File: src/rtl/clk_mux_ctrl_pkg.sv
`default_nettype none
// ============================================================================
// Module   : clk_mux_ctrl_pkg
// Brief    : Shared FSM state encoding and counter width for clk_mux_ctrl.
// Revision : 1.0
// ============================================================================
package clk_mux_ctrl_pkg;

    localparam int unsigned c_cnt_width = 8;

    typedef enum logic [1:0] {
        ST_IDLE   = 2'd0,
        ST_GATE   = 2'd1,
        ST_SWITCH = 2'd2,
        ST_SETTLE = 2'd3
    } state_t;

endpackage
`default_nettype wire

File: src/rtl/clk_mux_ctrl_cnt.sv
`default_nettype none
// ============================================================================
// Module   : clk_mux_ctrl_cnt
// Brief    : Loadable down-counter that stops at zero (never wraps).
// Revision : 1.0
// ============================================================================
module clk_mux_ctrl_cnt
    import clk_mux_ctrl_pkg::*;
(
    input  logic                   clk_i,
    input  logic                   rst_i,
    input  logic                   load_i,
    input  logic [c_cnt_width-1:0] load_val_i,
    input  logic                   en_i,
    output logic                   zero_o
);

    logic [c_cnt_width-1:0] r_count;

    always_ff @(posedge clk_i) begin
        if (rst_i) begin
            r_count <= '0;
        end else if (load_i) begin
            r_count <= load_val_i;
        end else if (en_i && (r_count != '0)) begin
            r_count <= r_count - 1'b1;
        end
    end

    assign zero_o = (r_count == '0);

endmodule
`default_nettype wire

File: src/rtl/clk_mux_ctrl.sv
`default_nettype none
// ============================================================================
// Module   : clk_mux_ctrl
// Brief    : Glitch-safe clock mux select sequencer: gate, switch, settle.
// Revision : 1.0
// ============================================================================
module clk_mux_ctrl
    import clk_mux_ctrl_pkg::*;
#(
    parameter int unsigned GATE_CYCLES   = 4,
    parameter int unsigned SETTLE_CYCLES = 8,
    parameter logic        DEFAULT_SEL   = 1'b0
) (
    input  logic clk_i,
    input  logic rst_i,
    input  logic sel_req_i,
    input  logic req_valid_i,
    output logic req_ready_o,
    output logic clk_sel_o,
    output logic clk_en_o,
    output logic busy_o,
    output logic done_o
);

    // Counter reaches zero on the last cycle of the phase, hence the -1.
    localparam logic [c_cnt_width-1:0] c_gate_load   = c_cnt_width'(GATE_CYCLES - 1);
    localparam logic [c_cnt_width-1:0] c_settle_load = c_cnt_width'(SETTLE_CYCLES - 1);

    state_t                 r_state;
    state_t                 w_state_nxt;
    logic                   r_sel;
    logic                   r_en;
    logic                   r_done;
    logic                   r_sel_latched;
    logic                   w_sel_nxt;
    logic                   w_en_nxt;
    logic                   w_done_nxt;
    logic                   w_sel_latched_nxt;
    logic                   w_cnt_load;
    logic [c_cnt_width-1:0] w_cnt_load_val;
    logic                   w_cnt_en;
    logic                   w_cnt_zero;

    clk_mux_ctrl_cnt u_cnt (
        .clk_i      (clk_i),
        .rst_i      (rst_i),
        .load_i     (w_cnt_load),
        .load_val_i (w_cnt_load_val),
        .en_i       (w_cnt_en),
        .zero_o     (w_cnt_zero)
    );

    always_ff @(posedge clk_i) begin
        if (rst_i) begin
            r_state       <= ST_IDLE;
            r_sel         <= DEFAULT_SEL;
            r_en          <= 1'b1;
            r_done        <= 1'b0;
            r_sel_latched <= DEFAULT_SEL;
        end else begin
            r_state       <= w_state_nxt;
            r_sel         <= w_sel_nxt;
            r_en          <= w_en_nxt;
            r_done        <= w_done_nxt;
            r_sel_latched <= w_sel_latched_nxt;
        end
    end

    always_comb begin
        w_state_nxt       = r_state;
        w_sel_nxt         = r_sel;
        w_en_nxt          = r_en;
        w_done_nxt        = 1'b0;
        w_sel_latched_nxt = r_sel_latched;
        w_cnt_load        = 1'b0;
        w_cnt_load_val    = '0;
        w_cnt_en          = 1'b0;

        case (r_state)
            ST_IDLE: begin
                if (req_valid_i) begin
                    if (sel_req_i == r_sel) begin
                        w_done_nxt = 1'b1;
                    end else begin
                        w_sel_latched_nxt = sel_req_i;
                        w_en_nxt          = 1'b0;
                        w_cnt_load        = 1'b1;
                        w_cnt_load_val    = c_gate_load;
                        w_state_nxt       = ST_GATE;
                    end
                end
            end
            ST_GATE: begin
                w_cnt_en = 1'b1;
                // Select flips entering SWITCH, while the enable is still low.
                if (w_cnt_zero) begin
                    w_sel_nxt   = r_sel_latched;
                    w_state_nxt = ST_SWITCH;
                end
            end
            ST_SWITCH: begin
                w_cnt_load     = 1'b1;
                w_cnt_load_val = c_settle_load;
                w_state_nxt    = ST_SETTLE;
            end
            ST_SETTLE: begin
                w_cnt_en = 1'b1;
                if (w_cnt_zero) begin
                    w_en_nxt    = 1'b1;
                    w_done_nxt  = 1'b1;
                    w_state_nxt = ST_IDLE;
                end
            end
            default: begin
                w_state_nxt = ST_IDLE;
            end
        endcase
    end

    assign req_ready_o = (r_state == ST_IDLE);
    assign busy_o      = (r_state != ST_IDLE);
    assign clk_sel_o   = r_sel;
    assign clk_en_o    = r_en;
    assign done_o      = r_done;

endmodule
`default_nettype wire
File: config.mk
export PLATFORM = asap7
export DESIGN_NAME = clk_mux_ctrl
export DESIGN_NICKNAME = d
export VERILOG_FILES = /design/src/rtl/clk_mux_ctrl_pkg.sv /design/src/rtl/clk_mux_ctrl_cnt.sv /design/src/rtl/clk_mux_ctrl.sv
export SDC_FILE = /design/constraint.sdc
export NUM_CORES = 1
export LEC_CHECK = 0
export BUFFER_PORTS_ARGS = -buffer_cell BUFx2_ASAP7_75t_R
export CORE_ASPECT_RATIO = 1.2
export CORE_MARGIN = 1.5
export CORE_UTILIZATION = 30
export CORNER = BC
export CTS_BUF_LIST = BUFx4_ASAP7_75t_R BUFx8_ASAP7_75t_R BUFx16f_ASAP7_75t_R
export CTS_CLUSTER_DIAMETER = 50
export DETAILED_ROUTE_END_ITERATION = 8
export PLACE_DENSITY_LB_ADDON = 0.2
export SYNTH_ARGS = -nofsm -noshare
export SYNTH_HDL_FRONTEND = slang
export SYNTH_SLANG_ARGS = --single-unit
File: constraint.sdc
# times in ps, capacitances in fF
create_clock -name clk_i -period 167 [get_ports clk_i]
set_clock_uncertainty 20 [all_clocks]
set_input_delay 41.75 -clock clk_i [delete_from_list [all_inputs] [get_ports clk_i]]
set_output_delay 41.75 -clock clk_i [all_outputs]
set_load 5 [all_outputs]
; ---- Word level (Yosys, flattened, before mapping)
; Index checks and enable logic that the tools add are counted.
; W data, S select, Z words.
[totals]
input_bits = 4
regBits = 14
[op_classes]
eq_ne = 8
add_sub_neg = 1
muxes = 22
bitwise_logic = 1
reduce_logical = 12
[ops]
columns = operator, n
row1 = $mux W8, 2
row2 = $mux W2, 6
row3 = $mux W1, 9
row4 = $logic_not A8 Y1, 1
row5 = $pmux W2 S4, 1
row6 = $reduce_and A4 Y1, 2
row7 = $reduce_bool A8 Y1, 1
row8 = $sub A8 B1 Y8 const B, 1
row9 = $pmux W1 S2, 3
row10 = $pmux W3 S2, 1
row11 = $reduce_bool A2 Y1, 3
row12 = $eq A2 B2 Y1 const B, 2
row13 = $ne A2 B1 Y1 const B, 2
row14 = $ne A2 B2 Y1 const B, 2
row15 = $reduce_and A3 Y1, 1
row16 = $eq A2 B1 Y1 const B, 1
row17 = $logic_not A2 Y1, 1
row18 = $reduce_and A2 Y1, 1
row19 = $reduce_or A2 Y1, 1
row20 = $eq A1 B1 Y1, 1
row21 = $logic_and A1 B1 Y1, 1
row22 = $not A1 Y1, 1

; ---- Depth between registers and ports, before layout
; Gate-level depths: netlist of the first run.
[logic_depth]
depth_word = 6
depth_mapped = 6

; ---- Hierarchy
; From an unflattened synthesis of the first run, not the netlist that was laid out.
[unflattened]
cells_unflattened = 102
hier_area_um2 = 12.641
[modules_own_cells]
columns = mod, area_each_um2, seq_area_each_um2, cells_per_inst, n_inst
row1 = clk_mux_ctrl_cnt, 8.136, 2.333, 64, 1
row2 = clk_mux_ctrl, 4.505, 1.750, 38, 1

; ---- Least setup slack after synthesis of the first run
; Ideal clock, no wire load.
[synth_timing]
path_type = register to register
from = reg u_cnt.r_count[0]
to = reg r_done, in the netlist done_o
stages_incl_launch_ff = 5
t_arrival_ps = 137.1
setup_slack_ps = -5.1
required_time_ps = 132.0
setup_time_ps = 15.0
cell_sequence = DFFHQNx1 > AND4x2 > AND3x1 > AO32x1 > AND2x2
[synth_between]
elab_chain_len = 3
[synth_lines]
columns = element, line
row1 = from (decl), clk_mux_ctrl_cnt.sv:18  ; logic [c_cnt_width-1:0] r_count;
row2 = from (signal assigned), clk_mux_ctrl_cnt.sv:24  ; r_count <= load_val_i;
row3 = from (signal assigned), clk_mux_ctrl_cnt.sv:26  ; r_count <= r_count - 1'b1;
row4 = $logic_not A8 Y1, clk_mux_ctrl_cnt.sv:30  ; assign zero_o = (r_count == '0);
row5 = $mux W1, clk_mux_ctrl.sv:108  ; if (w_cnt_zero) begin
row6 = $pmux W1 S2, clk_mux_ctrl.sv:79  ; case (r_state)
row7 = to (signal assigned), clk_mux_ctrl.sv:64  ; r_done <= w_done_nxt;
row8 = to (decl), clk_mux_ctrl.sv:33  ; logic r_done;
; No other way between the ends.
; A chain may end at the register's enable or synchronous reset.

; ---- Worst setup path after layout of the first run
[layout_timing]
from = reg r_state[0]
to = out req_ready_o
[layout_between]
elab_chain_len = 1
[layout_lines]
columns = element, line
row1 = from (decl), clk_mux_ctrl.sv:29  ; state_t r_state;
row2 = from (signal assigned), clk_mux_ctrl.sv:61  ; r_state <= w_state_nxt;
row3 = $logic_not A2 Y1, clk_mux_ctrl.sv:120  ; assign req_ready_o = (r_state == ST_IDLE);
row4 = to (decl), clk_mux_ctrl.sv:18  ; output logic req_ready_o,
; No other way between the ends.

==> flow_summary.json, run 1 <==
{
  "outcome": "finished with violations",
  "violations": "setup timing",
  "drtIter0Drc": 30,
  "finalHoldViolations": 0,
  "nets": 117,
  "leakage_nw": 10.2,
  "gp_congestion": 0.504,
  "path_max_fanout": 3,
  "cap_violations": 0,
  "worstPathArrival_ps": 128,
  "dr.pass1.iters": 2,
  "clkSinkCount": 14,
  "min_from": "sel_req_i",
  "core_um2": 33.2,
  "grt_pass1_wl_um": 339,
  "synth_area_um2": 10.4,
  "yosysSeqAreaShare_pct": 39.1,
  "min_path_type": "primary input to flop",
  "cp-end-kind": "output pin",
  "cp-start-kind": "flop",
  "hold_end": "r_sel_latched$_SDFFE_PP0P_",
  "critPathKind": "flop to output pin",
  "vias_per_cell": 5.00,
  "post-route-min-period_ps": 190,
  "peakVddDrop_mv": 12.6,
  "synthesis.nets": 85,
  "rsz0062_at_grt": "true",
  "numCtsBuffers": 3,
  "fillers": 184,
  "final_cell_area_um2": 14.9,
  "ff2ff_setup_slack_ps": 0.4,
  "fin_crit_sh_pct": 114,
  "clock_latency_ps": 38,
  "rows": 23,
  "placed_area_um2": 13.8,
  "syn_inst": 81,
  "worstReg2RegStart": "clk_sel_o$_SDFFE_PP0P_",
  "yosysWarningCount": 1,
  "postSynthAreaPerCell_um2": 0.129,
  "reg2reg_depth": 5,
  "max_freq_ghz": 5.27,
  "wl_m2_um": 71,
  "worst_slack_ps": -22.9,
  "fin_cells": 158,
  "cts_tree": "done",
  "grt_use_total_pct": 3.42,
  "initial_core_util_pct": 31.4,
  "hpwl_um": 161,
  "max_slew_margin_pct": 90.1,
  "cp.required_ps": 105,
  "drt_wl_total_um": 200,
  "cts_buffer_depth": 2,
  "drive_gt1_share_pct": 49.1,
  "placedCellCount": 150,
  "synth.ff_latch_count": 14,
  "fp.dieH_um": 9.46,
  "clk_pin_slew_worst_paths_ps": 14,
  "dr_wl_m4_um": 16,
  "area_growth_pct": 42.9,
  "place.port_buffers": 8,
  "root_buffer": "BUFx4",
  "p_per_area_nw_per_um2": 40300,
  "cts-htree-levels": 1,
  "wl_m3_um": 104,
  "r2r_end": "u_cnt.r_count[4]$_SDFFE_PP0P_",
  "synth.distinct_cells": 25,
  "overflow": 0,
  "layout_commonest_cell": "BUFx3",
  "die_w_um": 8.38,
  "place_worst_setup_slack_ps": -9.99,
  "drcViolationCount": 0,
  "hold_buffers": 0,
  "grt_max_degree": 9,
  "ant_nets": 0,
  "postLayoutCoreUtil_pct": 44.9,
  "wl_per_cell_um": 1.27,
  "worstHoldPathCells": 2,
  "grt_pass1_vias": 826,
  "ios": 9,
  "vias": 790,
  "setup_viol": 2,
  "diodes": 0,
  "die_area_um2": 79.3,
  "worst_slew_pin_slew_ps": 31.8,
  "final_max_slew_viol_count": 0,
  "mostFrequentLayoutCells": "BUFx3 (22), INVx1 (13), DFFHQNx1 (13)"
}
## cells by family (layout without fill, tap and decap cells)
family / Yosys count / after routing / share of synthesized area (%)
XOR/XNOR: 1 / 1 / 1.54
AO/OA/AOI/OAI: 20 / 20 / 23.0
AND/OR/NAND/NOR: 29 / 29 / 27.2
buffers and inverters: 17 / 48 / 9.08
flip-flops: 14 / 14 / 39.1
## synth_stat cells, drive strengths merged
| cell | number | area (um^2) |
|---|---|---|
| AND2 | 4 | 0.350 |
| AND3 | 4 | 0.350 |
| AND4 | 3 | 0.350 |
| AO21 | 2 | 0.175 |
| AO221 | 1 | 0.146 |
| AO32 | 1 | 0.117 |
| AOI21 | 3 | 0.350 |
| AOI211 | 2 | 0.350 |
| AOI22 | 1 | 0.146 |
| BUF | 2 | 0.219 |
| DFFHQN | 14 | 4.08 |
| INV | 15 | 0.729 |
| NAND2 | 7 | 0.671 |
| NAND3 | 2 | 0.321 |
| NOR2 | 3 | 0.262 |
| OA21 | 3 | 0.306 |
| OA211 | 5 | 0.583 |
| OAI21 | 2 | 0.233 |
| OR3 | 5 | 0.437 |
| OR4 | 1 | 0.102 |
| XNOR2 | 1 | 0.160 |
## power breakdown
part	internal [mW]	switching [mW]	total, mW
sequential	0.164	0.0199	0.184
clock	0.0697	0.0441	0.114
combinational	0.158	0.144	0.303
total	0.392	0.208	0.601
## how the worst max path moves through the flow
stage,start,endpoint,slack (ps),cells after the start
floorplan,u_cnt.r_count[0]$_SDFFE_PP0P_,done_o$_SDFF_PP0_,-5,4
global placement,sel_req_i,u_cnt.r_count[4]$_SDFFE_PP0P_,-9,5
detailed placement,sel_req_i,u_cnt.r_count[4]$_SDFFE_PP0P_,-10,5
CTS,r_state[0]$_SDFFE_PP0P_,req_ready_o,-27,4
global route,r_state[0]$_SDFFE_PP0P_,req_ready_o,-27,4
finish,r_state[0]$_SDFFE_PP0P_,req_ready_o,-23,4
## registers in the layout, summed over array words and instances, names as in the netlist
signal	count
clk_en_o	1
clk_sel_o	1
done_o	1
r_sel_latched	1
r_state	2
u_cnt.r_count	8
## what timing repair did
action                     4_1_cts  5_1_grt
gates resized for setup          6        4
pin swaps                        1        6
setup endpoints to repair        3       12
setup buffers                    2        4
## routing by layer
metal	share of wire (%)	global-route usage [%]	vias to the layer above
M7	0	0	-
M6	0	0	0
M5	3.0	1.67	0
M4	8.0	1.90	7
M3	52	7.14	32
M2	36	5.94	414
M1	-	-	337
## critical path, cell delays in order (launching register included)
cell and delay, ps:
DFFHQNx1 41, BUFx3 18, NAND2x2 9, INVx3 7, BUFx6f 14
## through the flow
stage / setup TNS, ps / hold slack [ps] / power [mW]
floorplan: -8.37 / 19.8 / 0.368
global placement: -45.9 / 21.9 / 0.459
detailed placement: -53.8 / 21.6 / 0.460
CTS: -54.2 / 5.76 / 0.596
global route: -71.2 / 6.07 / 0.619
finish: -43.9 / 6.37 / 0.601
## cell type report
class / count / area [um^2] / share of cell area (%)
inverters: 15 / 0.729 / 4.89
repair buffers: 29 / 2.65 / 17.8
flip-flops and latches: 14 / 4.10 / 27.5
well taps: 46 / 1.34 / 8.99
multi-input cells: 50 / 5.61 / 37.6
clock buffers: 4 / 0.481 / 3.23
No activity file was read; power rests on OpenSTA's default activity.
==> run 2: changes to the inputs <==
BUFFER_PORTS_ARGS = -buffer_cell BUFx4_ASAP7_75t_R   (was -buffer_cell BUFx2_ASAP7_75t_R)
CELL_PAD_IN_SITES_DETAIL_PLACEMENT = 1   (was not set)
CELL_PAD_IN_SITES_GLOBAL_PLACEMENT = 1   (was not set)
==> flow_summary.json, run 2 (synthesized netlist as in run 1, its figures left out) <==
{
  "post-route-min-period_ps": 188,
  "hpwl_um": 178,
  "reg.largest.list": "u_cnt.r_count (8), r_state (2)",
  "worstHoldPathCells": 3,
  "max_freq_ghz": 5.31,
  "dr.pass1.iters": 2,
  "overflow": 0,
  "leakage_nw": 10.4,
  "cts_tree": "done",
  "outcome": "finished with violations",
  "critPathKind": "flop to output pin",
  "design_power_total_uw": 599,
  "postLayoutCoreUtil_pct": 45.7,
  "path_max_fanout": 2,
  "largest_reg_flops": 8,
  "drtIter0Drc": 20,
  "max_slew_margin_pct": 91.2,
  "diodes": 0,
  "final_max_slew_viol_count": 0,
  "clkSinkCount": 14,
  "place.port_buffers": 8,
  "cts_buffer_depth": 2,
  "reg2reg_depth": 5,
  "rsz0062_at_grt": "true",
  "path_cells": "BUFx3 > NAND2x2 > INVx3 > BUFx6f",
  "worst_slew_pin_slew_ps": 28.2,
  "initial_core_util_pct": 31.4,
  "ant_nets": 0,
  "fin_crit_sh_pct": 113,
  "worst_slack_ps": -21.4,
  "drt_wl_total_um": 219,
  "finalHoldViolations": 0,
  "max_stage_delay_ps": 39,
  "ios": 9,
  "cp.required_ps": 105,
  "grt_use_total_pct": 3.75,
  "worstPathArrival_ps": 127,
  "rows": 23,
  "drcViolationCount": 0,
  "root_buffer": "BUFx4",
  "die_area_um2": 79.3,
  "nets": 116,
  "gp_congestion": 0.492,
  "setup_viol": 3,
  "cp_num_cells": 4,
  "crit_buf_inv": 3,
  "core_um2": 33.2,
  "cp-end-kind": "output pin",
  "cap_violations": 0,
  "numCtsBuffers": 3,
  "cts-htree-levels": 1,
  "grt_pass1_wl_um": 366,
  "p_per_area_nw_per_um2": 39500,
  "drive_gt1_share_pct": 50.5,
  "min_path_type": "primary input to flop",
  "grt_pass1_vias": 802,
  "fp.dieH_um": 9.46,
  "grt_max_degree": 9,
  "path_delay_family": "flip-flops",
  "fillers": 233,
  "area_growth_pct": 45.4,
  "die_w_um": 8.38,
  "mostFrequentLayoutCells": "BUFx3 (19), INVx1 (13), DFFHQNx1 (13)",
  "vias_per_cell": 4.96,
  "cp-start-kind": "flop",
  "violations": "setup timing",
  "layout_commonest_cell": "BUFx3",
  "clk_pin_slew_worst_paths_ps": 14,
  "vias": 778,
  "clock_latency_ps": 37,
  "top_register": "u_cnt.r_count",
  "peakVddDrop_mv": 12.9,
  "cp_slowest_cell": "DFFHQNx1",
  "wl_per_cell_um": 1.39
}
## run 2: changes by cell type in the layout (fill, tap and decap cells not counted), sizes merged
cell / previous run / this run
BUF: 33 / 32
## run 2: worst reg2reg max path, stage by stage, from the launching register on
cell      delay (ps)
DFFHQNx1          40
BUFx3             15
XNOR2x2           27
AOI22x1           18
AND2x4            20
OA211x2           20
## run 2: per-layer routing
layer	vias to the layer above	share of wire [%]	routed length [um]	GRT usage, %
M7	-	0	0	0
M3	16	53	115	7.92
M2	420	37	82	6.83
M4	7	5.0	11	1.53
M6	0	0	0	0
M1	335	-	-	-
M5	0	4.6	10	1.93
## run 2: path summary, 6_finish.rpt
kind	startpoint	end	slack, ps
setup / recovery	r_state[0]$_SDFFE_PP0P_	req_ready_o	-21
setup reg to reg	clk_sel_o$_SDFFE_PP0P_	u_cnt.r_count[4]$_SDFFE_PP0P_	1
hold / removal	rst_i	u_cnt.r_count[0]$_SDFFE_PP0P_	5
hold reg to reg	u_cnt.r_count[7]$_SDFFE_PP0P_	u_cnt.r_count[7]$_SDFFE_PP0P_	23
## run 2: cell type report
| class | count | area, um^2 | area share, % |
|---|---|---|---|
| multi-input cells | 50 | 5.79 | 38.1 |
| flip-flops and latches | 14 | 4.10 | 27.0 |
| repair buffers | 28 | 2.74 | 18.1 |
| well taps | 46 | 1.34 | 8.84 |
| inverters | 15 | 0.729 | 4.80 |
| clock buffers | 4 | 0.481 | 3.17 |
## run 2: per-stage QoR
stage | setup slack, ps | TNS (ps) | hold slack (ps) | cell area, um^2 | cells
after floorplan | -4.73 | -8.37 | 19.8 | 10.4 | 81
after global placement | -10.8 | -63.9 | 21.9 | 13.8 | 149
after detailed placement | -13.0 | -75.2 | 21.3 | 13.8 | 149
after CTS | -21.8 | -40.6 | 4.92 | 14.7 | 156
after global routing | -25.5 | -63.4 | 4.98 | 15.2 | 157
final | -21.4 | -40.2 | 4.58 | 15.2 | 157
## run 2: what timing repair did
item / in CTS / in global routing
setup endpoints to repair: 4 / 10
pin swaps: 1 / 10
setup buffers: 3 / 2
gates resized for setup: 7 / 5
hold buffers: 0 / 0
## run 2: report_power, final
part | leakage (nW) | internal [mW] | switching [mW] | total [mW]
clock | 0.381 | 0.0697 | 0.0440 | 0.114
sequential | 2.30 | 0.164 | 0.0175 | 0.182
combinational | 7.72 | 0.154 | 0.149 | 0.303
total | 10.4 | 0.388 | 0.211 | 0.599
==> run 3: changes to the inputs <==
clock period = 235 ps   (was 167 ps; I/O delays follow)
==> flow_summary.json, run 3 (synthesized netlist as in run 1, its figures left out) <==
{
  "outcome": "finished, final reports clean",
  "largest_reg_flops": 8,
  "cts_buffer_depth": 2,
  "grt_pass1_wl_um": 339,
  "wl_m3_um": 98,
  "root_buffer": "BUFx4",
  "p_int_uw": 235,
  "fin_crit_sh_pct": 95.4,
  "fp.dieH_um": 9.46,
  "post-route-min-period_ps": 224,
  "final_max_slew_viol_count": 0,
  "mostFrequentLayoutCells": "INVx1 (13), DFFHQNx1 (13), BUFx4 (11)",
  "fin_cells": 138,
  "reg.largest.list": "u_cnt.r_count (8), r_state (2)",
  "rows": 23,
  "cp-start-kind": "flop",
  "drcViolationCount": 0,
  "clk_pin_slew_worst_paths_ps": 14,
  "clock_latency_ps": 37,
  "comb_power_share_pct": 40.4,
  "worstReg2RegStart": "u_cnt.r_count[0]$_SDFFE_PP0P_",
  "initial_core_util_pct": 31.4,
  "setup_viol": 0,
  "final_cell_area_um2": 13.0,
  "min_path_type": "primary input to flop",
  "fin_hold_ws_ps": 16.7,
  "postCtsSetupRepairBufs": 0,
  "rsz0062_at_grt": "false",
  "drive_gt1_share_pct": 35.9,
  "path_max_fanout": 8,
  "hpwl_um": 151,
  "max_freq_ghz": 4.46,
  "fin_tns_setup_ps": 0,
  "critPathKind": "flop to output pin",
  "place.port_buffers": 8,
  "min_from": "rst_i",
  "ios": 9,
  "routed.top_layer": "M5",
  "placed_area_um2": 12.5,
  "die_area_um2": 79.3,
  "overflow": 0,
  "diodes": 0,
  "p_sw_uw": 133,
  "cp.required_ps": 156,
  "p_per_area_nw_per_um2": 28400,
  "wl_m2_um": 78,
  "p_seq_share_pct": 37.7,
  "area_growth_pct": 24.2,
  "wl_per_cell_um": 1.42,
  "seq_area_um2": 4.10,
  "dr.pass1.iters": 2,
  "top_register": "u_cnt.r_count",
  "grt_use_total_pct": 3.40,
  "gp_congestion": 0.480,
  "grt_pass1_vias": 742,
  "startpoint": "r_state[0]$_SDFFE_PP0P_",
  "die_w_um": 8.38,
  "cts-htree-levels": 1,
  "grt_max_degree": 9,
  "core_um2": 33.2,
  "hold_buffers": 0,
  "nets": 97,
  "cp-end-kind": "output pin",
  "cap_violations": 0,
  "vias_per_cell": 5.12,
  "drtIter0Drc": 23,
  "fillers": 209,
  "pwr-share-clk_pct": 21.9,
  "max_slew_margin_pct": 86.2,
  "cts_resized": 0,
  "finalHoldViolations": 0,
  "swShare_pct": 36.2,
  "worst_slew_pin_slew_ps": 44.3,
  "placedCellCount": 134,
  "drt_wl_total_um": 196,
  "leakage_nw": 7.73,
  "vias": 706,
  "worstPathArrival_ps": 145,
  "multi_input_area_um2": 5.41,
  "ant_nets": 0,
  "clkSinkCount": 14,
  "peakVddDrop_mv": 11.7,
  "dr_wl_m4_um": 12,
  "cts_tree": "done",
  "numCtsBuffers": 3
}
-- run 3: layout make-up --
type                            count  area share, %
Clock buffer                        4           3.71
Multi-Input combinational cell     50           41.7
Timing Repair Buffer                9           6.97
Tap cell                           46           10.3
Sequential cell                    14           31.6
Inverter                           15           5.62
-- run 3: final timing paths --
check,slack [ps],endpoint,depth (start not counted)
max reg2reg,58,done_o$_SDFF_PP0_,4
max,11,req_ready_o,3
min,17,u_cnt.r_count[2]$_SDFFE_PP0P_,2
min reg2reg,22,u_cnt.r_count[7]$_SDFFE_PP0P_,2
-- run 3: layer usage --
| metal | track usage (%) | vias to the layer above |
|---|---|---|
| M7 | 0 | - |
| M6 | 0 | 0 |
| M5 | 1.51 | 0 |
| M4 | 1.69 | 7 |
| M3 | 6.79 | 20 |
| M2 | 6.59 | 381 |
| M1 | - | 298 |
-- run 3: through the flow --
| stage | worst slack, ps | total power, mW | util [%] |
|---|---|---|---|
| after global routing | 7.16 | 0.381 | 39.0 |
| after CTS | 3.50 | 0.371 | 39.0 |
| after detailed placement | 33.2 | 0.291 | 37.5 |
| after global placement | 34.4 | 0.291 | 37.5 |
| after floorplan | 55.8 | 0.262 | - |
| final | 10.9 | 0.368 | 39.0 |
-- run 3: power groups by stage --
stage / Clock, mW / Combinational [mW] / Sequential [mW]
CTS: 0.0816 / 0.151 / 0.139
global route: 0.0847 / 0.156 / 0.140
global placement: 0 / 0.149 / 0.142
floorplan: 0 / 0.128 / 0.134
finish: 0.0808 / 0.149 / 0.139
detailed placement: 0 / 0.149 / 0.142
-- run 3: critical path, cell delays in order (launching register included) --
cell      delay [ps]
DFFHQNx2          60
NAND2x2           17
INVx3              8
BUFx4             22
